<file path="src/rtl/line_subsampler.sv">
// line_subsampler: keeps one video line out of every R lines of an AXI-stream frame.
// Optional statistics outputs are built only when LINE_SUBSAMPLER_STATS_EN is defined.
// Ports:
//   clk_i, rst_n_i              clock, synchronous active-low reset
//   ss_en_i, ss_ratio_i         subsampling enable and ratio, latched at each start of frame
//   video_i_*                   upstream stream (tdata/tvalid/tready/tlast/tuser)
//   video_o_*                   downstream stream, registered with one cycle of latency
//   frames_cnt_o                (stats) accepted start-of-frame beats, wrapping
//   dropped_lines_o             (stats) lines dropped in the previous frame
`timescale 1ns/1ps
module line_subsampler #(
   parameter int TDATA_WIDTH = 32,
   parameter int RATIO_WIDTH = 4
) (
   input  logic                   clk_i,
   input  logic                   rst_n_i,
   input  logic                   ss_en_i,
   input  logic [RATIO_WIDTH-1:0] ss_ratio_i,
   input  logic [TDATA_WIDTH-1:0] video_i_tdata,
   input  logic                   video_i_tvalid,
   output logic                   video_i_tready,
   input  logic                   video_i_tlast,
   input  logic                   video_i_tuser,
   output logic [TDATA_WIDTH-1:0] video_o_tdata,
   output logic                   video_o_tvalid,
   input  logic                   video_o_tready,
   output logic                   video_o_tlast,
   output logic                   video_o_tuser
`ifdef LINE_SUBSAMPLER_STATS_EN
   ,
   output logic [15:0]            frames_cnt_o,
   output logic [15:0]            dropped_lines_o
`endif
);
   typedef enum logic [1:0] {WAIT_SOF, KEEP, DROP} state_t;
   state_t state, state_d;
   logic [RATIO_WIDTH-1:0] ratio_q, ratio_d, line_idx, line_d;
   logic [RATIO_WIDTH-1:0] eff_ratio, use_ratio, base_idx, nxt_idx;
   logic out_free, keep, acc, adv;
   assign out_free = !video_o_tvalid || video_o_tready;
   // a start-of-frame beat is always kept, so it must wait for room in the output register even in DROP
   assign keep = video_i_tuser || state == KEEP;
   assign video_i_tready = !rst_n_i || !keep || out_free;
   assign acc = video_i_tvalid && video_i_tready;
   // only beats inside a frame move the line counter; WAIT_SOF discards everything but tuser
   assign adv = acc && (video_i_tuser || state != WAIT_SOF);
   assign eff_ratio = (ss_en_i && ss_ratio_i != '0) ? ss_ratio_i : RATIO_WIDTH'(1);
   always_comb begin
      use_ratio = video_i_tuser ? eff_ratio : ratio_q;
      base_idx = video_i_tuser ? '0 : line_idx;
      nxt_idx = (base_idx == use_ratio - RATIO_WIDTH'(1)) ? '0 : base_idx + RATIO_WIDTH'(1);
      ratio_d = (acc && video_i_tuser) ? eff_ratio : ratio_q;
      line_d = !adv ? line_idx : (video_i_tlast ? nxt_idx : base_idx);
      state_d = !adv ? state : (video_i_tlast ? ((nxt_idx == '0) ? KEEP : DROP) : (video_i_tuser ? KEEP : state));
   end
   always_ff @(posedge clk_i) begin
      if (!rst_n_i) begin
         state <= WAIT_SOF;
         ratio_q <= RATIO_WIDTH'(1);
         line_idx <= '0;
      end else begin
         state <= state_d;
         ratio_q <= ratio_d;
         line_idx <= line_d;
      end
   end
   always_ff @(posedge clk_i) begin
      if (!rst_n_i) begin
         video_o_tvalid <= 1'b0;
         video_o_tdata <= '0;
         video_o_tlast <= 1'b0;
         video_o_tuser <= 1'b0;
      end else if (acc && keep) begin
         video_o_tvalid <= 1'b1;
         video_o_tdata <= video_i_tdata;
         video_o_tlast <= video_i_tlast;
         video_o_tuser <= video_i_tuser;
      end else if (video_o_tready) begin
         video_o_tvalid <= 1'b0;
      end
   end
`ifdef LINE_SUBSAMPLER_STATS_EN
   logic [15:0] drop_cnt;
   always_ff @(posedge clk_i) begin
      if (!rst_n_i) begin
         frames_cnt_o <= '0;
         dropped_lines_o <= '0;
         drop_cnt <= '0;
      end else if (acc && video_i_tuser) begin
         frames_cnt_o <= frames_cnt_o + 16'd1;
         dropped_lines_o <= drop_cnt;
         drop_cnt <= '0;
      end else if (acc && video_i_tlast && state == DROP) begin
         drop_cnt <= drop_cnt + 16'd1;
      end
   end
`endif
endmodule

</file>
<file path="config.mk">
export PLATFORM = ihp-sg13g2
export DESIGN_NAME = line_subsampler
export DESIGN_NICKNAME = d
export VERILOG_FILES = /design/src/rtl/line_subsampler.sv
export SDC_FILE = /design/constraint.sdc
export NUM_CORES = 1
export LEC_CHECK = 0
export ABC_AREA = 0
export BUFFER_PORTS_ARGS = -buffer_cell sg13g2_buf_2
export CORE_MARGIN = 35
export CORE_UTILIZATION = 42
export DETAILED_ROUTE_END_ITERATION = 8
export PLACE_DENSITY = 0.68
export SYNTH_ARGS = -nofsm -noshare
export SYNTH_HDL_FRONTEND = slang
export SYNTH_SLANG_ARGS = --single-unit
export TNS_END_PERCENT = 10
</file>
<file path="constraint.sdc">
create_clock -name clk_i -period 1.2 [get_ports clk_i]
set_input_delay 0.24 -clock clk_i [delete_from_list [all_inputs] [get_ports clk_i]]
set_output_delay 0.24 -clock clk_i [all_outputs]
set_load 0.01 [all_outputs]
</file>
<file path="ihp-sg13g2_excerpts/config.mk">
# Some lines of ihp-sg13g2/config.mk
# A value set with ?= is a default, which the design's own settings replace.
export DONT_USE_CELLS += \
sg13g2_lgcp_1 \
sg13g2_sighold \
sg13g2_slgcp_1 \
sg13g2_dfrbp_2
export CORE_MARGIN ?= 17.5
export PLACE_DENSITY ?= 0.65
export MIN_ROUTING_LAYER    ?= Metal2
export MAX_ROUTING_LAYER    ?= Metal5
</file>
<file path="ihp-sg13g2_excerpts/tech.lef">
# Some lines of ihp-sg13g2/lef/sg13g2_tech.lef
LAYER Metal1
  TYPE ROUTING ;
  DIRECTION HORIZONTAL ;
  PITCH 0.42 ;
  WIDTH 0.16 ;
END Metal1
LAYER Metal2
  TYPE ROUTING ;
  DIRECTION VERTICAL ;
  PITCH 0.48 ;
  WIDTH 0.20 ;
END Metal2
LAYER Metal3
  TYPE ROUTING ;
  DIRECTION HORIZONTAL ;
  PITCH 0.42 ;
  WIDTH 0.20 ;
END Metal3
LAYER Metal4
  TYPE ROUTING ;
  DIRECTION VERTICAL ;
  PITCH 0.48 ;
  WIDTH 0.20 ;
END Metal4
LAYER Metal5
  TYPE ROUTING ;
  DIRECTION HORIZONTAL ;
  PITCH 0.42 ;
  WIDTH 0.20 ;
END Metal5
# Some lines of ihp-sg13g2/lef/sg13g2_stdcell.lef
SITE CoreSite
  CLASS CORE ;
  SIZE 0.48 BY 3.78 ;
END CoreSite
</file>
<file path="ihp-sg13g2_excerpts/setRC.tcl">
# Some lines of ihp-sg13g2/setRC.tcl
# Resistance in kohm and capacitance in pF, per um of wire. Final timing uses extracted values instead.
set_layer_rc -layer Metal2 -resistance 2.53519E-03 -capacitance 1.69121E-04
set_layer_rc -layer Metal3 -resistance 1.54329E-03 -capacitance 1.82832E-04
set_layer_rc -layer Metal4 -resistance 6.31424E-04 -capacitance 1.66454E-04
set_layer_rc -layer Metal5 -resistance 6.84051E-04 -capacitance 8.57431E-05
set_wire_rc -signal -resistance 2.07259E-03 -capacitance 1.73072E-04
set_wire_rc -clock -resistance 2.48603E-03 -capacitance 1.44812E-04
</file>
<file path="ihp-sg13g2_excerpts/cells.lib">
/* Parts of the Liberty data used for synthesis and timing (excerpt, values as in the source). It
   holds, for a selection of cell families, the type with the most instances after synthesis of run
   1. It also covers part of the worst setup path after synthesis of run 1. Some of that path's arcs
   have their delay table, in full. Where several tables fit an arc's edges, the slowest sets its
   delay; tables that set no delay on this path are left out. Other cells, attributes and tables are
   omitted. */
/* ihp-sg13g2/lib/sg13g2_stdcell_typ_1p20V_25C.lib */
library (sg13g2_stdcell_typ_1p20V_25C) {
  delay_model : table_lookup;
  capacitive_load_unit (1,pf);
  leakage_power_unit : "1pW";
  time_unit : "1ns";
  voltage_unit : "1V";
  nom_temperature : 25;
  nom_voltage : 1.2;
  operating_conditions (sg13g2_stdcell_typ_1p20V_25C) {
    process : 1;
    temperature : 25;
    voltage : 1.2;
  }
  lu_table_template (TIMING_DELAY_7x7ds1) {
    variable_1 : input_net_transition;
    variable_2 : total_output_net_capacitance;
  }
  cell (sg13g2_a21o_2) {
    area : 14.5152;
    pin (X) {
      direction : "output";
      function : "((A1*A2)+B1)";
      max_capacitance : 0.6;
      timing () {
        related_pin : "A1";
        timing_sense : positive_unate;
        timing_type : combinational;
        when : "!B1";
        cell_rise (TIMING_DELAY_7x7ds1) {
          index_1 ("0.0186, 0.0966, 0.174, 0.3294, 0.6408, 1.263, 2.5074");
          index_2 ("0.001, 0.0468, 0.078, 0.1296, 0.216, 0.36, 0.6");
          values ( \
            "0.086373, 0.163742, 0.207895, 0.279991, 0.399906, 0.599456, 0.931695", \
            "0.124011, 0.201969, 0.246074, 0.318142, 0.438135, 0.637688, 0.96962", \
            "0.15128, 0.230672, 0.274911, 0.34687, 0.466813, 0.66628, 0.998691", \
            "0.191153, 0.274413, 0.318119, 0.390122, 0.510228, 0.709647, 1.04166", \
            "0.247527, 0.33768, 0.38157, 0.453184, 0.572455, 0.771803, 1.10415", \
            "0.322095, 0.427355, 0.471834, 0.543066, 0.661194, 0.859911, 1.19127", \
            "0.417201, 0.544428, 0.592825, 0.664228, 0.783333, 0.980771, 1.31165" \
          );
        }
      }
    }
    pin (A1) {
      direction : "input";
      capacitance : 0.00289873;
    }
    pin (A2) {
      direction : "input";
      capacitance : 0.00289238;
    }
    pin (B1) {
      direction : "input";
      capacitance : 0.00274853;
    }
  }
  cell (sg13g2_a21oi_1) {
    area : 9.072;
    cell_leakage_power : 114.477;
    pin (Y) {
      direction : "output";
      function : "!((A1*A2)+B1)";
      max_capacitance : 0.3;
    }
    pin (A1) {
      direction : "input";
      capacitance : 0.00301392;
    }
    pin (A2) {
      direction : "input";
      capacitance : 0.00304949;
    }
    pin (B1) {
      direction : "input";
      capacitance : 0.00287829;
    }
  }
  cell (sg13g2_buf_4) {
    area : 14.5152;
    pin (X) {
      direction : "output";
      function : "A";
      max_capacitance : 1.2;
      timing () {
        related_pin : "A";
        timing_sense : positive_unate;
        timing_type : combinational;
        cell_fall (TIMING_DELAY_7x7ds1) {
          index_1 ("0.0186, 0.0966, 0.174, 0.3294, 0.6408, 1.263, 2.5074");
          index_2 ("0.001, 0.0936, 0.156, 0.2592, 0.432, 0.72, 1.2");
          values ( \
            "0.0624446, 0.126646, 0.162059, 0.219971, 0.3164, 0.47678, 0.744084", \
            "0.0998451, 0.165055, 0.200625, 0.258456, 0.354944, 0.515315, 0.782426", \
            "0.124525, 0.191821, 0.227359, 0.285247, 0.381483, 0.541902, 0.809068", \
            "0.159644, 0.231784, 0.267445, 0.325087, 0.421314, 0.581694, 0.848629", \
            "0.206049, 0.287523, 0.324136, 0.381138, 0.476863, 0.636349, 0.903047", \
            "0.260422, 0.356317, 0.393672, 0.451581, 0.546171, 0.704788, 0.970741", \
            "0.316414, 0.433542, 0.476436, 0.536923, 0.632485, 0.792146, 1.05667" \
          );
        }
      }
    }
    pin (A) {
      direction : "input";
      capacitance : 0.00370215;
    }
  }
  cell (sg13g2_dfrbpq_1) {
    area : 48.9888;
    cell_leakage_power : 510.516;
    pin (Q) {
      direction : "output";
      function : "IQ";
      max_capacitance : 0.3;
    }
    pin (CLK) {
      direction : "input";
      capacitance : 0.00276968;
    }
    pin (D) {
      direction : "input";
      capacitance : 0.00141962;
    }
    pin (RESET_B) {
      direction : "input";
      capacitance : 0.00508666;
    }
    ff (IQ,IQN) {
      clear : "RESET_B'";
      clocked_on : "CLK";
      next_state : "D";
    }
  }
  cell (sg13g2_nand2_1) {
    area : 7.2576;
    cell_leakage_power : 81.2456;
    pin (Y) {
      direction : "output";
      function : "!(A*B)";
      max_capacitance : 0.3;
    }
    pin (A) {
      direction : "input";
      capacitance : 0.00288593;
    }
    pin (B) {
      direction : "input";
      capacitance : 0.00297812;
    }
  }
  cell (sg13g2_nand3_1) {
    area : 9.072;
    pin (Y) {
      direction : "output";
      function : "!(A*B*C)";
      max_capacitance : 0.3;
      timing () {
        related_pin : "B";
        timing_sense : negative_unate;
        timing_type : combinational;
        cell_fall (TIMING_DELAY_7x7ds1) {
          index_1 ("0.0186, 0.0966, 0.174, 0.3294, 0.6408, 1.263, 2.5074");
          index_2 ("0.001, 0.0234, 0.039, 0.0648, 0.108, 0.18, 0.3");
          values ( \
            "0.0533148, 0.188643, 0.281644, 0.435409, 0.692412, 1.12095, 1.83511", \
            "0.0793009, 0.223065, 0.316535, 0.470481, 0.727995, 1.15692, 1.87092", \
            "0.0964369, 0.254611, 0.349713, 0.504202, 0.761771, 1.19054, 1.9057", \
            "0.119542, 0.308527, 0.411013, 0.569884, 0.82877, 1.25777, 1.97299", \
            "0.151558, 0.395689, 0.514605, 0.689952, 0.960926, 1.39386, 2.10871", \
            "0.19783, 0.52577, 0.675432, 0.886294, 1.19177, 1.65365, 2.38264", \
            "0.268195, 0.709684, 0.911292, 1.18024, 1.55747, 2.09096, 2.88425" \
          );
        }
      }
    }
    pin (A) {
      direction : "input";
      capacitance : 0.00287977;
    }
    pin (B) {
      direction : "input";
      capacitance : 0.00300949;
    }
    pin (C) {
      direction : "input";
      capacitance : 0.00297917;
    }
  }
}
</file>
; ---- Use of the excerpt's cells after synthesis of run 1
[synth_cells_by_type]
columns = lib_cell, n, area_um2
row1 = dfrbpq_1, 45, 2204.5
row2 = nand2_1, 43, 312.1
row3 = a21oi_1, 41, 372.0
row4 = nand3_1, 4, 36.3
row5 = a21o_2, 1, 14.5
row6 = buf_4, 1, 14.5
row7 = types not in the excerpt (23), 108, 1110.3
row8 = total, 243, 4064.2

; ---- Cell delays on the worst setup path before layout of run 1
; OpenSTA, ideal clock, no wires.
[synth_launch]
path_type = input-to-reg
port_arrival_ns = 0.2400
[synth_path_arcs]
columns = lib_cell, arc, edges, in_slew_ns, load_pF, arc_delay_ns, t_out_ns
row1 = buf_8, A to X, fall to fall, 0.0000, 0.0339, 0.0657, 0.3057
row2 = inv_4, A to Y, fall to rise, 0.0276, 0.0146, 0.0288, 0.3345
row3 = a21o_2, A1 to X, rise to rise, 0.0241, 0.0157, 0.1138, 0.4483
row4 = nand3_1, B to Y, rise to fall, 0.0495, 0.0036, 0.0794, 0.5277
row5 = buf_4, A to X, fall to fall, 0.0573, 0.0202, 0.0944, 0.6221
row6 = or4_1, A to X, fall to fall, 0.0315, 0.0055, 0.2082, 0.8302
row7 = and3_1, B to X, fall to fall, 0.0501, 0.0014, 0.0817, 0.9119
[synth_path_end]
t_arrival_ns = 0.9119
t_required_ns = 1.0829
path_slack_ns = 0.1710

==> results of run 1 <==
-- critical path, cell delays in order (launching register included) --
cell and delay [ns]:
dfrbpq_2 0.20, nand2b_1 0.10, a221oi_1 0.23, buf_2 0.17
buf_1 0.14, nand2b_1 0.10, a21oi_1 0.06
-- synth_stat cells, types with 2 or more instances --
| master | number |
|---|---|
| nor2_1 | 10 |
| xnor2_1 | 5 |
| nor2b_1 | 5 |
| dfrbpq_1 | 45 |
| buf_2 | 5 |
| or3_1 | 3 |
| nand4_1 | 5 |
| a21oi_1 | 41 |
| a22oi_1 | 2 |
| nand3b_1 | 2 |
| or4_1 | 2 |
| inv_1 | 5 |
| a221oi_1 | 2 |
| buf_1 | 5 |
| nand2_1 | 43 |
| buf_8 | 5 |
| o21ai_1 | 5 |
| nor3_1 | 2 |
| nand2b_1 | 37 |
| and3_1 | 2 |
| nand3_1 | 4 |
-- metal layers --
layer   vias to the layer above  track usage (%)  wire, um
Metal1                     1088                -         -
Metal2                      833             12.0      5450
Metal3                       15             6.58      3850
Metal4                        0                0        52
Metal5                        -                0         0
-- timing repair --
item	CTS	global route
gates resized for setup	0	9
setup buffers	0	3
endpoints found under the setup margin	0	30
-- metrics by stage --
stage / util, % / instances / area, um^2 / power [mW] / setup slack (ns)
2_1_floorplan: - / 287 / 4380 / 2.36 / 0.171
3_3_place_gp: 54.6 / 372 / 5050 / 2.49 / 0.0207
3_5_place_dp: 54.6 / 372 / 5050 / 2.49 / -0.0221
4_1_cts: 56.2 / 384 / 5200 / 3.11 / 0.0270
5_1_grt: 56.6 / 387 / 5240 / 3.22 / -0.0114
6_report: 56.6 / 387 / 5240 / 3.09 / 0.0866
-- layout make-up --
type,instances,share of cell area [%]
sequential,45,42.1
multi-input combinational,175,30.5
timing repair buffer,104,17.6
tie,45,6.23
clock buffer,9,2.49
inverter,6,0.727
clock inverter,3,0.312
-- cells in the final DEF (no fill, tap or decap), types with 2 or more instances in the layout --
cell and n:
nand3b_1 2, and3_1 2, nor3_1 2, dfrbpq_2 2
nand2_1 43, a22oi_1 2, o21ai_1 5, or3_1 3
buf_2 84, dfrbpq_1 43, tiehi 45, nand3_1 4
buf_1 18, nand4_1 5, xnor2_1 5, or4_1 2
nor2b_1 5, nor2_1 10, inv_1 8, buf_4 11
nand2b_1 37, a221oi_1 2, a21oi_1 41
-- state kept, by name, summed over array words and instances, names as in the netlist --
signal and cells:
state 2, video_o_tdata 32, video_o_tvalid 1, video_o_tlast 1
ratio_q 4, line_idx 4, video_o_tuser 1
-- cell families (layout without fill, tap and decap cells) --
family          Yosys count  in the layout  share of synthesized area [%]
simple gates            117            117                           24.9
compound gates           51             51                           11.9
flops                    45             45                           54.2
buf+inv                  22            122                           6.21
xor+xnor                  6              6                           2.14
other cells               1             45                          0.179
mux                       1              1                          0.446
-- final timing paths --
kind | start | endpoint | slack, ns | depth (start not counted)
hold reg to reg | video_o_tdata[4] | video_o_tdata[4] | 0.30 | 2
setup reg to reg | state[1] | video_o_tdata[20] | 0.09 | 6
setup / recovery | state[1] | video_o_tdata[20] | 0.09 | 6
hold / removal | video_i_tdata[0] | video_o_tdata[0] | 0.18 | 3
-- power breakdown --
part	switching, mW	internal, mW
clock network	0.334	0.283
logic	0.166	0.168
registers	0.0262	2.11
==> results.yml, run 1 <==
cts:
  htree_levels: 3
  cts_buffer_depth: 2
  hold_buffers: 0
  clk_latency_ns: 0.23
  cts-root-buf: "buf_4"
  cts_tree: "built"
  cts.sinks: 45
  clk_pin_slew_ns: 0.05
  cts_inserted_buffers: 9
job:
  max_cap_violations: 0
layout:
  antenna_cells: 0
  syn_to_final_growth_pct: 29.0
  nets: 429
  drive_above_1_share_pct: 25.6
  fillCellCount: 532
  regArea_um2: 2210
  multi_input_area_um2: 1600
synth:
  ys_warn_count: 1
  yosysTopAreaCellShare_pct: 54.2
  synth_seq_cells: 45
  mappedNetlistArea_um2: 4060
  synth_area_leaders: "dfrbpq_1, a21oi_1, nand2b_1"
  synth_area_leader_cell: "dfrbpq_1"
  ys_seq_area_share_pct: 54.2
  synthDistinctLibCells: 29
  synth_ff_type: "dfrbpq_1"
  syn_inst: 243
  postSynthAreaPerCell_um2: 16.7
routing:
  vias_per_cell: 5.00
  drt_first_iter_violations: 134
  vias: 1936
  final_antenna_net_count: 0
  drc: 0
  avgRoutedWirePerCell_um: 24.2
  dr.pass1.iters: 4
  finalWirelength_mm: 9.35
global_route:
  grt.overflow.total: 0
  grt.total_usage_pct: 4.50
  grt_pass1_vias: 2000
  grt_first_pass_wirelength_mm: 13.9
  grt_max_degree: 9
  antenna_found_initial: 0
worst_hold_path:
  hp-class: "input pin to flop"
timing:
  holdWs_ns: 0.176
  drv_fanout: 0
  setup_tns_ns: 0
  fin_crit_sh_pct: 92.8
  setup_viol: 0
  min_period_ns: 1.11
  relSlewSlack_pct: 91.2
  rsz0062_at_grt: "yes"
  fmax_mhz: 898
  tightest_slew_ns: 0.221
  finalClockSkew_ns: 0.00660
  final-max-slew-violation-count: 0
  finalHoldViolations: 0
status:
  status: "finished clean"
floorplan:
  nWellTaps: 0
  io_pins: 79
  die-area_um2: 28300
  start_util_pct: 43.9
  rows: 25
  core_area_um2: 9250
  dieHeight_um: 168
  die_w_um: 168
power:
  ir_drop_mv: 5.55
  p_per_area_nw_per_um2: 589
  leakagePower_nw: 272
placement:
  gp_congestion: 0.520
  place_hpwl_mm: 7.80
  portBuffers: 78
critical_path:
  cp.required_ns: 1.30
  start_kind: "flop"
  setup.worst_path.end_class: "flop"
  criticalPathCategory: "flop to flop"
  cp.arrival_ns: 1.22
  crit_path_max_fanout: 6
(Power assumes the default switching activity.)
==> run 2, diff against run 1 <==
- ABC_AREA: 0 -> 1
- PLACE_DENSITY: 0.68 -> 0.67
==> results.yml, run 2 <==
global_route:
  grt_pass1_vias: 2191
  antenna_found_initial: 0
  grt_first_pass_wirelength_mm: 14.5
  grt_max_degree: 9
  grt.overflow.total: 0
  grt.total_usage_pct: 4.53
routing:
  vias_per_cell: 4.81
  drt_first_iter_violations: 67
  dr.pass1.iters: 4
  vias: 2058
  finalWirelength_mm: 9.65
  drc: 0
  avgRoutedWirePerCell_um: 22.5
  final_antenna_net_count: 0
layout:
  largest_register_ffs: 32
  syn_to_final_growth_pct: 31.4
  final_cell_mix: "buf_2, inv_1, dfrbpq_1, tiehi, o21ai_1"
  final_common_cell: "buf_2"
  top_regs: "video_o_tdata (32), line_idx (4), ratio_q (4)"
  nets: 470
  postLayoutCellArea_um2: 5700
  drive_above_1_share_pct: 36.0
  post-route-util_pct: 57.2
  antenna_cells: 0
  largest_register: "video_o_tdata"
placement:
  portBuffers: 78
  gp_congestion: 0.542
  pre_cts_slack_ns: -0.0940
  place_hpwl_mm: 8.22
  placed_cell_area_um2: 5550
floorplan:
  die_w_um: 172
  die-area_um2: 29400
  rows: 26
  start_util_pct: 43.5
  dieHeight_um: 172
  core_area_um2: 9950
  io_pins: 79
  nWellTaps: 0
cts:
  cts_setup_buffers: 0
  cts_buffer_depth: 2
  htree_levels: 3
  clk_latency_ns: 0.22
  cts.sinks: 45
  cts_inserted_buffers: 9
  cts_tree: "built"
  post_cts_resize_count: 0
  hold_buffers: 0
  cts-root-buf: "buf_4"
  clk_pin_slew_ns: 0.05
worst_hold_path:
  hp-class: "input pin to flop"
  whs_path_depth: 3
synth:
  yosys-top-cells-count: "dfrbpq_1, inv_1, o21ai_1"
  synth_area_leader_cell: "dfrbpq_1"
  synthDistinctLibCells: 25
  synth_area_leaders: "dfrbpq_1, a21oi_2, o21ai_1"
  synth_seq_cells: 45
  yosysTopAreaCellShare_pct: 50.9
  mappedNetlistArea_um2: 4330
  ys_seq_area_share_pct: 50.9
  synth_ff_type: "dfrbpq_1"
  postSynthAreaPerCell_um2: 16.4
  syn_inst: 264
  ys_warn_count: 1
critical_path:
  setup.worst_path.end_class: "flop"
  startpoint: "video_o_tvalid"
  reg2reg_to: "video_o_tdata[8]"
  slowest_stage: "dfrbpq_1"
  endpoint: "video_o_tdata[8]"
  worst-r2r-cell-count: 8
  start_kind: "flop"
  rrSetupSlack_ns: 0.08
  max_stage_delay_ns: 0.20
  crit_path_max_fanout: 8
  cp_top_family: "simple AND/OR/NAND/NOR gates"
  cp.depth: 8
  criticalPathCategory: "flop to flop"
  cp.arrival_ns: 1.23
  cp_num_buf_inv: 2
  r2r_start: "video_o_tvalid"
  cp.required_ns: 1.30
  path_cells: "nand3b_1 -> nand2b_2 -> nand2_2 -> nor2b_1 -> buf_2 -> buf_8 -> o21ai_1 -> a21oi_2"
timing:
  holdWs_ns: 0.179
  relSlewSlack_pct: 93.1
  finalClockSkew_ns: 0.00353
  min_period_ns: 1.12
  fin_crit_sh_pct: 93.7
  rsz0062_at_grt: "yes"
  drv_fanout: 0
  setup_tns_ns: 0
  tightest_slew_ns: 0.173
  finalHoldViolations: 0
  timing.final.ws_setup_ns: 0.0754
  fmax_mhz: 889
  setup_viol: 0
  final-max-slew-violation-count: 0
power:
  leakagePower_nw: 295
  ir_drop_mv: 5.86
  p_per_area_nw_per_um2: 580
status:
  status: "finished clean"
job:
  max_cap_violations: 0
## run 2: through the flow
step	total power [mW]	std cells
3_5_place_dp	2.73	416
3_3_place_gp	2.72	416
2_1_floorplan	2.52	308
5_1_grt	3.45	428
4_1_cts	3.34	428
6_report	3.30	428
## run 2: report_power, final
part,switching (mW),internal (mW)
Sequential,0.0437,2.17
Combinational,0.269,0.214
Clock,0.320,0.283
Total,0.633,2.67
## run 2: worst min path at each step
stage                                 start           endpoint
after floorplan                  ratio_q[3]         ratio_q[3]
after detailed placement      video_o_tuser      video_o_tuser
final                     video_i_tdata[12]  video_o_tdata[12]
after global routing       video_i_tdata[5]   video_o_tdata[5]
after CTS                 video_i_tdata[12]  video_o_tdata[12]
after global placement        video_o_tuser      video_o_tuser
## run 2: final cells by class
cell class | count | area [um^2]
flip-flops and latches | 45 | 2200
tie cells | 45 | 327
inverters | 49 | 274
multi-input cells | 155 | 1620
repair buffers | 122 | 1120
clock inverters | 3 | 16.3
fillers | 573 | 4260
clock buffers | 9 | 131
## run 2: layer usage
layer	GRT usage, %	routed length, um	up-vias
Metal2	11.5	5460	868
Metal5	0	0	-
Metal3	7.09	4080	17
Metal1	-	-	1173
Metal4	0	110	0
## run 2: tightest hold or removal path: stages
cell and delay, ns:
buf_2 0.06, inv_1 0.04, a21oi_2 0.04
## run 2: logic make-up (layout without fill, tap and decap cells)
logic type                Yosys count  in the layout  synth area share, %
AOI/OAI and AO/OA                  99             99                 25.2
buffers and inverters              63            183                 11.6
and+or+nand+nor                    55             55                 11.8
DFF                                45             45                 50.9
other                               1             45                0.167
xor gates and xnor gates            1              1                0.335
